## src/rtl/instr_fetch_unit.sv

```systemverilog
// Instruction fetch stage feeding the decoder.
//
// Holds a loadable program store and a program counter. One instruction at a time
// is presented on id with a valid/ready handshake. On each accepted instruction
// the PC either advances (wrapping at 2**AW) or takes the decoder's jump target.
// Fetching stops after a HALT instruction has been accepted.
//
// Ports:
//   clk        system clock, rising-edge
//   rst        asynchronous active-high reset
//   start      single-cycle pulse, begin fetching from address 0 (IDLE/HALTED only)
//   load_en    program-store write enable (IDLE/HALTED only)
//   load_addr  program-store write address
//   load_data  program-store write data
//   jmp_en     jump request, sampled only on a handshake cycle
//   jmp_addr   jump target
//   id_ready   decoder accepts id this cycle
//   id         instruction presented to the decoder
//   id_valid   id holds a valid instruction
//   pc         address of the instruction being fetched or presented
//   busy       high in FETCH or VALID
//   halted     high in HALTED
module instr_fetch_unit #(
  parameter int unsigned IW      = 18,
  parameter int unsigned AW      = 6,
  parameter logic [3:0]  HALT_OP = 4'b1000
) (
  input  logic          clk,
  input  logic          rst,
  input  logic          start,
  input  logic          load_en,
  input  logic [AW-1:0] load_addr,
  input  logic [IW-1:0] load_data,
  input  logic          jmp_en,
  input  logic [AW-1:0] jmp_addr,
  input  logic          id_ready,
  output logic [IW-1:0] id,
  output logic          id_valid,
  output logic [AW-1:0] pc,
  output logic          busy,
  output logic          halted
);

  typedef enum logic [1:0] {StIdle, StFetch, StValid, StHalted} state_e;

  state_e        state_q;
  logic [IW-1:0] id_q;
  logic          id_valid_q;
  logic [AW-1:0] pc_q;
  logic          busy_q;
  logic          halted_q;

  // Program store is deliberately left out of reset so a program survives rst.
  logic [IW-1:0] mem [2**AW];

  logic load_window;
  logic is_halt;

  assign load_window = (state_q == StIdle) || (state_q == StHalted);
  assign is_halt     = (id_q[IW-1 -: 4] == HALT_OP);

  always_ff @(posedge clk) begin
    if (load_window && load_en) begin
      mem[load_addr] <= load_data;
    end
  end

  always_ff @(posedge clk or posedge rst) begin
    if (rst) begin
      state_q    <= StIdle;
      id_q       <= '0;
      id_valid_q <= 1'b0;
      pc_q       <= '0;
      busy_q     <= 1'b0;
      halted_q   <= 1'b0;
    end else begin
      case (state_q)
        StIdle, StHalted: begin
          if (start) begin
            pc_q     <= '0;
            busy_q   <= 1'b1;
            halted_q <= 1'b0;
            state_q  <= StFetch;
          end
        end
        StFetch: begin
          id_q       <= mem[pc_q];
          id_valid_q <= 1'b1;
          state_q    <= StValid;
        end
        StValid: begin
          // id and pc hold indefinitely until the decoder takes the instruction.
          if (id_ready) begin
            id_valid_q <= 1'b0;
            if (is_halt) begin
              // PC stays on the HALT word; a concurrent jump request is dropped.
              busy_q   <= 1'b0;
              halted_q <= 1'b1;
              state_q  <= StHalted;
            end else begin
              pc_q    <= jmp_en ? jmp_addr : pc_q + AW'(1);
              state_q <= StFetch;
            end
          end
        end
        default: begin
          state_q <= StIdle;
        end
      endcase
    end
  end

  assign id       = id_q;
  assign id_valid = id_valid_q;
  assign pc       = pc_q;
  assign busy     = busy_q;
  assign halted   = halted_q;

endmodule

```

## config.mk

```make
export PLATFORM = ihp-sg13g2
export DESIGN_NAME = instr_fetch_unit
export DESIGN_NICKNAME = d
export VERILOG_FILES = /design/src/rtl/instr_fetch_unit.sv
export SDC_FILE = /design/constraint.sdc
export NUM_CORES = 1
export LEC_CHECK = 0
export BUFFER_PORTS_ARGS = -buffer_cell sg13g2_buf_4
export CORE_MARGIN = 18
export CORE_UTILIZATION = 60
export CTS_CLUSTER_SIZE = 6
export DETAILED_ROUTE_END_ITERATION = 12
export PLACE_DENSITY = 0.8
export SETUP_SLACK_MARGIN = 0.5
export SLEW_MARGIN = 20
export SYNTH_ARGS = -nofsm -noshare
export SYNTH_HDL_FRONTEND = slang
export SYNTH_SLANG_ARGS = --single-unit
```

## constraint.sdc

```tcl
create_clock -name clk -period 3.97 [get_ports clk]
set_input_delay 0.1985 -clock clk [delete_from_list [all_inputs] [get_ports clk]]
set_output_delay 0.1985 -clock clk [all_outputs]
set_load 0.005 [all_outputs]
```

# Word-level counts from Yosys, hierarchy flattened
# Memory sizes are Yosys's and may differ from the RTL's. A register that Yosys moved wholly into a read port is not among the register bits.
# Index checks and enable logic that the tools add are counted.
totals:
  register_bits: 11
  ram_bits: 1152
  inputBits: 36
  output_inout_bits: 27
  elab_cells: 46
  mem_count: 1
classes:
  n_addsub: 1
  n_eq_ne: 8
  n_mux: 21
  reduce_logical: 10
mem_list:
  columns: ["memory", "depth", "word_bits", "rd", "rd_clocked_by_memory_dff", "write_ports", "line_no", "rtl"]
  rows:
  - ["mem", 64, 18, 1, 1, 1, "54", "logic [IW-1:0] mem [2**AW];"]
op_table:
  columns: ["operator", "count"]
  rows:
  - ["$mux 6", 4]
  - ["$pmux 6 s2", 1]
  - ["$mux 1", 9]
  - ["$ne 2x2->1 const B", 4]
  - ["$reduce_and 4->1", 2]
  - ["$add 6x1->6 const B", 1]
  - ["$mux 2", 3]
  - ["$pmux 1 s2", 3]
  - ["$pmux 2 s3", 1]
  - ["$eq 2x2->1 const B", 2]
  - ["$eq 4x4->1 const B", 1]
  - ["$reduce_and 2->1", 2]
  - ["$reduce_bool 2->1", 2]
  - ["$eq 2x1->1 const B", 1]
  - ["$logic_not 2->1", 1]
  - ["$reduce_or 2->1", 1]
  - ["$logic_and 1x1->1", 1]
  - ["$logic_or 1x1->1", 1]

# Depth between registers and ports, before layout
# Gate-level depths: netlist of the first run.
logic_depth:
  ltp_word: 5
  mapped_depth: 12
  depth_no_buf: 6

# Least setup slack after synthesis of the first run
# Ideal clock, no wire load.
synth_path:
  path_type: "register -> register"
  start: "register state_q[1]"
  end: "memory mem[48][11]"
  setup_time_ps: 118
  arrival_time_ps: 1261
  required_time_ps: 3852
  slack_ps: 2591
  stages_incl_launch_ff: 13
  n_path_buf: 6
  period_less_slack_ps: 1379
  cell_sequence: "dfrbpq_1 buf_16 nand2b_2 buf_8 nand3_1 nor2_2 buf_8 and3_2 buf_8 nand2_2 buf_8 buf_16 mux2_1"
synth_between:
  elab_chain_len: 5
  word_cells_on_any_way: 6
  classes_between: "eq/ne (1); mux (2); reduce/logical (3)"
synth_lines:
  columns: ["item", "line_no", "rtl"]
  rows:
  - ["start: declaration", "46", "state_e state_q;"]
  - ["start signal: assignment", "70", "state_q <= StIdle;"]
  - ["start signal: assignment", "83", "state_q <= StFetch;"]
  - ["start signal: assignment", "89", "state_q <= StValid;"]
  - ["$eq 2x2->1 or $logic_not 2->1 (tied branches)", "59", "assign load_window = (state_q == StIdle) || (state_q == StHalted);"]
  - ["$logic_or 1x1->1 (*)", "59", null]
  - ["$logic_and 1x1->1 (*)", "63", "if (load_window && load_en) begin"]
  - ["$mux 1 (*)", "63", null]
  - ["$mux 1 (implied by the code) (*)", "64", "mem[load_addr] <= load_data;"]
  - ["end: declaration", "54", null]
# Every way passes the cells marked *; elsewhere a longest branch is shown, timed or not.

==> key figures, run 1 <==
Detailed routing
  • Metal3 WL: between 90 and 100 mm
  • Post-route antenna net violation count: 0
  • Post-Route WL: 210 mm
  • Top Metal Used: Metal5
  • Via count: 34400
  • WL per Instance: 39.0 µm
  • Via density: about 6.4
  • Initial DRC Count: 2150
  • First-pass DRT Iterations: 5
  • Residual DRC: 0
  • Metal2 wire length: slightly above 100 mm
  • WL Metal4: 8.18 mm

Run status
  • Failing checks: fanout limit
  • Outcome: finished with violations

Layout
  • Area grow syn2layout: 17.4%
  • Most common cell after layout, fill and taps aside: mux2_1
  • Layout Utilization: 0.709
  • Final std cells w/o fill: roughly 5400
  • ANT cells: 0
  • Layout Nets: around 5400
  • Share of cells above drive strength 1: 0.0706
  • Most frequent cells in the layout: 1259 x mux2_1, 1181 x dfrbpq_1, 1152 x tiehi

Power
  • Overall Power: 41.6 mW
  • Gate power share: 0.191
  • Flop pwr share: 0.493
  • Internal power: 33.1 mW
  • Max IR drop VDD: about 8 mV
  • Clock power frac: 0.317
  • PwrDens: around 340 mW/mm²
  • Switching Share: 0.205
  • Switch Pwr: 8.54 mW
  • P_leak: 4050 nW

Global route
  • Initial antenna violation count: 0
  • GRT Util Overall: 0.131
  • Largest net degree at the start of global routing: 17
  • Congestion Overflow GR: 0
  • Global-route wire length before repair: roughly 300 mm
  • Number of global-route vias before repair: between 30000 and 40000

Clock network
  • CTS root buf: buf_16
  • Max Buffers Root-to-Sink: 4
  • Setup bufs post-CTS: 0
  • CTS Buf Count: 246
  • Clk pin slew, worst setup/hold paths: ~20 ps
  • CTS tree: built
  • Clock Sinks: roughly 1200
  • Clock latency on the worst-skew pair: 430 ps
  • H-Tree Depth: 5

Placement
  • Detailed Place HPWL: between 150 and 200 mm
  • Inst Count DP: 5107
  • Number of port buffers: between 60 and 70
  • Final Wtd Congestion: ~0.53

Die
  • Tapcell count: 0
  • Initial core utilization: 0.604
  • CORE AREA: ~0.17 mm²
  • DIE AREA: slightly above 0.2 mm²
  • Row cnt: around 110
  • Die height: ~450 µm
  • Die W: approximately 450 µm
  • IO Pins: between 60 and 70

Worst setup path
  • Critical Path RT: around 4300 ps
  • Crit-path cells: buf_2 -> buf_2 -> buf_1 -> mux4_1 -> o21ai_1 -> a221oi_1 -> o21ai_1 -> nand4_1
  • Max FO, Critical Path: 8
  • Startpoint Class: flop
  • Worst Path Buf+Inv: 3
  • CP peak stage delay: about 460 ps
  • Crit path max-delay family: compound AO/OA/AOI/OAI gates
  • CP Capture Type: flop
  • CP max stage cell: a221oi_1
  • Setup CP Type: reg -> reg
  • Worst endpoint data arrival time: between 2000 and 3000 ps

Yosys
  • Mapped Cells: about 3800
  • Post-synth cell types: 35
  • Synth Area per Inst: 26.9 µm²
  • Yosys warnings: 1
  • Number of synthesized register bits: roughly 1200
  • Sequential-to-total area share from yosys stat: 0.562
  • Netlist Area Pre-Place: 0.103 mm²

Timing
  • Slew headroom: 0.681
  • Post-route minimum period: about 2600 ps
  • Worst hold margin: between 100 and 150 ps
  • Final setup viols: 0
  • Fmax achieved: around 0.38 GHz
  • Final slew viol count: 0
  • Fin Setup TNS: 0 ps
  • RSZ-0062 raised after global routing: false
  • Max-fanout violation count: 1
  • Final Skew: approximately 16 ps
  • Final Hold Viols: 0
  • Worst slew pin tran: between 700 and 800 ps
  • Period utilization: 0.657

Job
  • Max-Cap Viols: 0

Hold path
  • Min-delay worst type: in -> reg
-- timing repair --
action                                 in CTS  in global routing
endpoints found under the hold margin      65                  0
hold buffers                               27                  0
gates resized for setup                     0                  0
-- sequential cells by signal, summed over array words and instances (netlist names) --
name,flops
id,18
pc,6
mem,1152
busy,1
id_valid,1
state_q,2
halted,1
-- synth_stat cells --
cell	count	share of area
or2_1	9	0.00079
buf_4	57	0.0080
buf_1	153	0.011
and3_2	1	0.00012
mux4_1	228	0.084
buf_8	145	0.033
nor3_1	6	0.00053
buf_2	45	0.0040
inv_1	14	0.00074
nor2b_2	2	0.00025
a21o_1	2	0.00025
nor2b_1	13	0.0011
nor2_2	18	0.0019
a22oi_1	62	0.0065
and2_1	14	0.0012
tiehi	1	0.000070
a21oi_1	36	0.0032
and3_1	1	0.00012
nor4_1	11	0.0012
nand3_1	19	0.0017
dfrbpq_1	1181	0.56
nor2_1	110	0.0077
nand4_1	7	0.00074
o21ai_1	154	0.014
inv_2	1	0.000070
nor3_2	1	0.00016
mux2_1	1259	0.22
nand2b_1	136	0.012
nand2b_2	1	0.00014
and4_1	12	0.0017
buf_16	23	0.010
inv_4	1	0.00011
a221oi_1	34	0.0048
nand2_2	22	0.0023
nand2_1	47	0.0033
-- power groups by stage --
stage          logic [mW]  registers, mW  clock network, mW
3_5_place_dp         7.72           20.6                  0
6_report             7.93           20.5               13.2
2_1_floorplan        6.26           20.1                  0
5_1_grt              8.37           20.7               13.6
3_3_place_gp         7.64           20.5                  0
4_1_cts              7.83           20.5               13.2
-- area by class of cell --
cell class,instances,area [µm²]
Inverter,16,94.3
Tie cell,1152,8360
Sequential cell,1181,57900
Multi-Input combinational cell,2205,38300
Clock buffer,251,11400
Clock inverter,1,5.44
Timing Repair Buffer,580,4950
Fill cell,6685,49600
-- path summary, 6_finish.rpt --
kind                             start        end  slack (ps)  depth (start not counted)
max                              pc[0]     id[14]        1360                          8
min                        jmp_addr[1]      pc[1]         110                          3
max reg2reg                      pc[0]     id[14]        1360                          8
min reg2reg                  mem[3][6]  mem[3][6]         310                          1
max in group asynchronous          rst      pc[2]        2850                          5
min in group asynchronous          rst     id[14]         260                          2
-- tightest hold or removal path, stage by stage --
cell and delay, ps:
buf_4 60, a21oi_1 100, o21ai_1 110
-- through the flow --
stage,instance area (µm²),setup WS [ps]
global route,121000,1130
global placement,109000,1290
detailed placement,109000,1300
finish,121000,1360
floorplan,111000,2590
CTS,121000,1240
-- layer usage --
layer / global-route usage / vias up
Metal1: - / 17100
Metal2: 0.305 / 16300
Metal3: 0.221 / 959
Metal4: 0.00563 / 51
Metal5: 0.00127 / -
-- logic make-up after synthesis --
family | Yosys count | share of synthesized area
compound gates | 288 | 0.0283
buf+inv | 439 | 0.0670
flops | 1181 | 0.562
mux | 1487 | 0.306
other cells | 1 | 0.0000704
simple gates | 430 | 0.0370
Note: power is estimated with default switching activity, not from simulation.
==> run 2, diff against run 1 <==
--- a/config.mk
+++ b/config.mk
@@ -5,6 +5,7 @@
 export SDC_FILE = /design/constraint.sdc
 export NUM_CORES = 1
 export LEC_CHECK = 0
+export ABC_AREA = 1
 export BUFFER_PORTS_ARGS = -buffer_cell sg13g2_buf_4
 export CORE_MARGIN = 18
 export CORE_UTILIZATION = 60
==> constraint.sdc (replaced) <==
create_clock -name clk -period 2.7 [get_ports clk]
set_input_delay 0.135 -clock clk [delete_from_list [all_inputs] [get_ports clk]]
set_output_delay 0.135 -clock clk [all_outputs]
set_load 0.005 [all_outputs]
==> run 2 against run 1 <==
  * The run still ends with fanout limit unresolved
  * Critical path depth is 6 higher
  * Power is 46% higher
  * Maximum frequency is 20% higher
  * Sequential share of layout area is 2.2 points lower
  * Combinational power is 40% higher
  * Via count is 56% higher
  * Core utilization is 1.5 points lower
  * Critical endpoint is now id[7]
  * Largest cell class unchanged
==> key figures, run 2 <==
Worst setup path
  • Reg2reg start: pc[0] (unchanged)
  • Worst path most repeated cell: nand2_1
  • R2r endpoint: id[7] (was id[14])
  • Setup CP Type: reg -> reg (unchanged)
  • CP Capture Type: flop (unchanged)
  • Startpoint Class: flop (unchanged)
  • CP max stage cell: nand3_1 (was a221oi_1)
  • Critical Path RT: 3000 ps (was 4260 ps)
  • CP peak stage delay: 300 ps (was 460 ps)
  • Reg2reg path depth: 14 (was 8)
  • Worst endpoint data arrival time: 2480 ps (was 2890 ps)
  • Crit-path cells: buf_4 -> buf_4 -> buf_2 -> buf_2 -> nand3_1 -> nand2_1 -> nor2_1 -> nand2_1 -> nand3_1 -> nand3_1 -> nand3_1 -> nand2_1 -> nand2_1 -> nand2_1 (was buf_2 -> buf_2 -> buf_1 -> mux4_1 -> o21ai_1 -> a221oi_1 -> o21ai_1 -> nand4_1)
  • Max FO, Critical Path: 8 (unchanged)
  • R2r setup slk: 520 ps (was 1360 ps)

Layout
  • Max reg flops: 1152 (unchanged)
  • Layout Utilization: 0.694 (was 0.709)
  • Area grow syn2layout: 15.3% (was 17.4%)
  • ANT cells: 0 (unchanged)
  • Most frequent cells in the layout: 1797 x nand2_1, 1202 x o21ai_1, 1178 x dfrbpq_1 (was 1259 x mux2_1, 1181 x dfrbpq_1, 1152 x tiehi)
  • Share of cells above drive strength 1: 0.0681 (was 0.0706)
  • Top reg by flops: mem (unchanged)
  • Most common cell after layout, fill and taps aside: nand2_1 (was mux2_1)
  • Layout Nets: 8562 (was 5418)

Run status
  • Failing checks: fanout limit (unchanged)
  • Outcome: finished with violations (unchanged)

Detailed routing
  • Initial DRC Count: 4928 (was 2150)
  • Post-Route WL: 266 mm (was 210 mm)
  • Via count: 53500 (was 34400)
  • Via density: 6.27 (was 6.38)
  • WL per Instance: 31.1 µm (was 39.0 µm)
  • Post-route antenna net violation count: 0 (unchanged)
  • First-pass DRT Iterations: 5 (unchanged)
  • Residual DRC: 0 (unchanged)

Clock network
  • Clk pin slew, worst setup/hold paths: 20 ps (about the same)
  • Max Buffers Root-to-Sink: 4 (unchanged)
  • CTS Buf Count: 246 (unchanged)
  • CTS root buf: buf_16 (unchanged)
  • Clock Sinks: 1181 (unchanged)
  • H-Tree Depth: 5 (unchanged)
  • Clock latency on the worst-skew pair: 440 ps (was 430 ps)
  • CTS tree: built (unchanged)

Global route
  • Global-route wire length before repair: 390 mm (was 303 mm)
  • Number of global-route vias before repair: 50900 (was 36400)
  • Initial antenna violation count: 1 (was 0)
  • Congestion Overflow GR: 0 (unchanged)
  • Largest net degree at the start of global routing: 17 (unchanged)
  • GRT Util Overall: 0.155 (was 0.131)

Yosys
  • Area leader, netlist: dfrbpq_1 (unchanged)
  • Netlist Area Pre-Place: 0.110 mm² (was 0.103 mm²)
  • Synth Flop Type: dfrbpq_1 (unchanged)
  • Post-synth cell types: 24 (was 35)
  • Commonest cells in the netlist: 1800 x nand2_1, 1202 x o21ai_1, 1181 x dfrbpq_1 (was 1259 x mux2_1, 1181 x dfrbpq_1, 228 x mux4_1)
  • Synth Area per Inst: 16.3 µm² (was 26.9 µm²)
  • Largest cells by area after synthesis: dfrbpq_1 53%, nand2_1 12%, o21ai_1 9.9% (was dfrbpq_1 56%, mux2_1 22%, mux4_1 8.4%)
  • Top-count cell post-synth: nand2_1 (was mux2_1)
  • Yosys warnings: 1 (unchanged)
  • Mapped Cells: 6761 (was 3826)
  • Number of synthesized register bits: 1181 (unchanged)
  • Sequential-to-total area share from yosys stat: 0.526 (was 0.562)
  • Share of the synthesized area in the top cell type: 0.526 (was 0.562)

Power
  • PwrDens: 479 mW/mm² (was 344 mW/mm²)
  • P_leak: 4360 nW (was 4050 nW)
  • Flop pwr share: 0.497 (was 0.493)
  • Gate power share: 0.182 (was 0.191)
  • Switching Share: 0.244 (was 0.205)
  • Clock power frac: 0.321 (was 0.317)
  • Internal power: 45.9 mW (was 33.1 mW)
  • Switch Pwr: 14.8 mW (was 8.54 mW)
  • Max IR drop VDD: 16.0 mV (was 7.94 mV)

Timing
  • Worst slew pin tran: 632 ps (was 799 ps)
  • Fmax achieved: 0.460 GHz (was 0.384 GHz)
  • Max-fanout violation count: 1 (unchanged)
  • Final setup viols: 0 (unchanged)
  • Post-route minimum period: 2180 ps (was 2610 ps)
  • Final Hold Viols: 0 (unchanged)
  • RSZ-0062 raised after global routing: true (was false)
  • Slew headroom: 0.748 (was 0.681)
  • Final slew viol count: 0 (unchanged)
  • Fin Setup TNS: 0 ps (unchanged)
  • Period utilization: 0.806 (was 0.657)
  • Slack of the critical path: 524 ps (was 1360 ps)
  • Final Skew: 21.7 ps (was 16.1 ps)

Die
  • Initial core utilization: 0.602 (was 0.604)
  • Die W: 464 µm (was 450 µm)
  • IO Pins: 63 (unchanged)
  • Row cnt: 113 (was 109)
  • Die height: 464 µm (was 450 µm)
  • Tapcell count: 0 (unchanged)
  • CORE AREA: 0.183 mm² (was 0.170 mm²)
  • DIE AREA: 0.215 mm² (was 0.203 mm²)

Job
  • Max-Cap Viols: 0 (unchanged)

Placement
  • Final Wtd Congestion: 0.532 (was 0.530)
  • Number of port buffers: 62 (unchanged)
  • Detailed Place HPWL: 197 mm (was 157 mm)
  • Post-place setup slack: 275 ps (was 1300 ps)

Hold path
  • Min-delay worst type: in -> reg (unchanged)
  • Hold path depth: 3 (unchanged)
  • Hold EP: mem[21][7] (was pc[1])
  • Min-Delay Startpoint: load_data[7] (was jmp_addr[1])
run 2: cell count changes after synthesis, moves of 52 or more:
cell | previous run | this run
nor2b_1 | 13 | 99
inv_1 | 14 | 220
nand2_2 | 22 | 92
nand2_1 | 47 | 1800
buf_8 | 145 | 332
mux4_1 | 228 | 0
a22oi_1 | 62 | 10
a21oi_1 | 36 | 277
nand3_1 | 19 | 680
mux2_1 | 1259 | 0
nand2b_1 | 136 | 348
o21ai_1 | 154 | 1202
run 2: logic make-up after synthesis:
logic type,count (synthesis),share of synthesized area
simple gates,3209,0.235
flops,1181,0.526
buf+inv,881,0.116
compound gates,1489,0.123
other cells,1,0.0000660
run 2: final cells by class:
type / count / area, µm²
Tie cell: 1152 / 8360
Inverter: 227 / 1280
Sequential cell: 1181 / 57900
Clock inverter: 1 / 5.44
Multi-Input combinational cell: 4698 / 39300
Clock buffer: 251 / 11400
Fill cell: 8253 / 55900
Timing Repair Buffer: 1020 / 8510
run 2: critical path: cells and delay by family (launching register included):
kind	cells	cell delay [ps]
buffers and inverters	4	680
AND/OR/NAND/NOR	10	1070
flip-flops	1	290
run 2: layer usage:
metal	vias to the layer above	wire, µm	GRT usage
Metal1	25400	-	-
Metal3	3045	117000	0.247
Metal2	25000	123000	0.375
Metal4	85	24900	0.0128
Metal5	-	840	0.000298
run 2: worst max-delay path by stage:
stage	slack [ps]	start	endpoint
finish	520	pc[0]	id[7]
global route	450	pc[0]	id[7]
CTS	500	pc[1]	id[7]
detailed placement	270	pc[0]	id[7]
global placement	300	pc[1]	id[7]
floorplan	1430	pc[1]	id[8]
run 2: repair_timing:
action,in CTS,in global routing
resized for setup,20,36
setup endpoints to repair,15,95
setup buffers,2,8
hold buffers,13,0
endpoints found under the hold margin,13,0
pin swaps,3,9
run 2: power by group through the flow:
stage	registers [mW]	clock network (mW)	logic, mW
detailed placement	30.2	0	10.5
floorplan	29.7	0	7.41
global route	30.4	20.1	12.1
finish	30.2	19.5	11.1
CTS	30.1	19.4	10.7
global placement	30.1	0	10.2
run 2: per-stage QoR:
step                cells  hold WS, ps  total power [mW]  instance area [µm²]
global route         8530         28.4              62.5               127000
global placement     8255          274              40.3               115000
floorplan            7912          244              37.1               118000
detailed placement   8255          279              40.7               115000
finish               8530         82.0              60.7               127000
CTS                  8522         2.94              60.2               127000
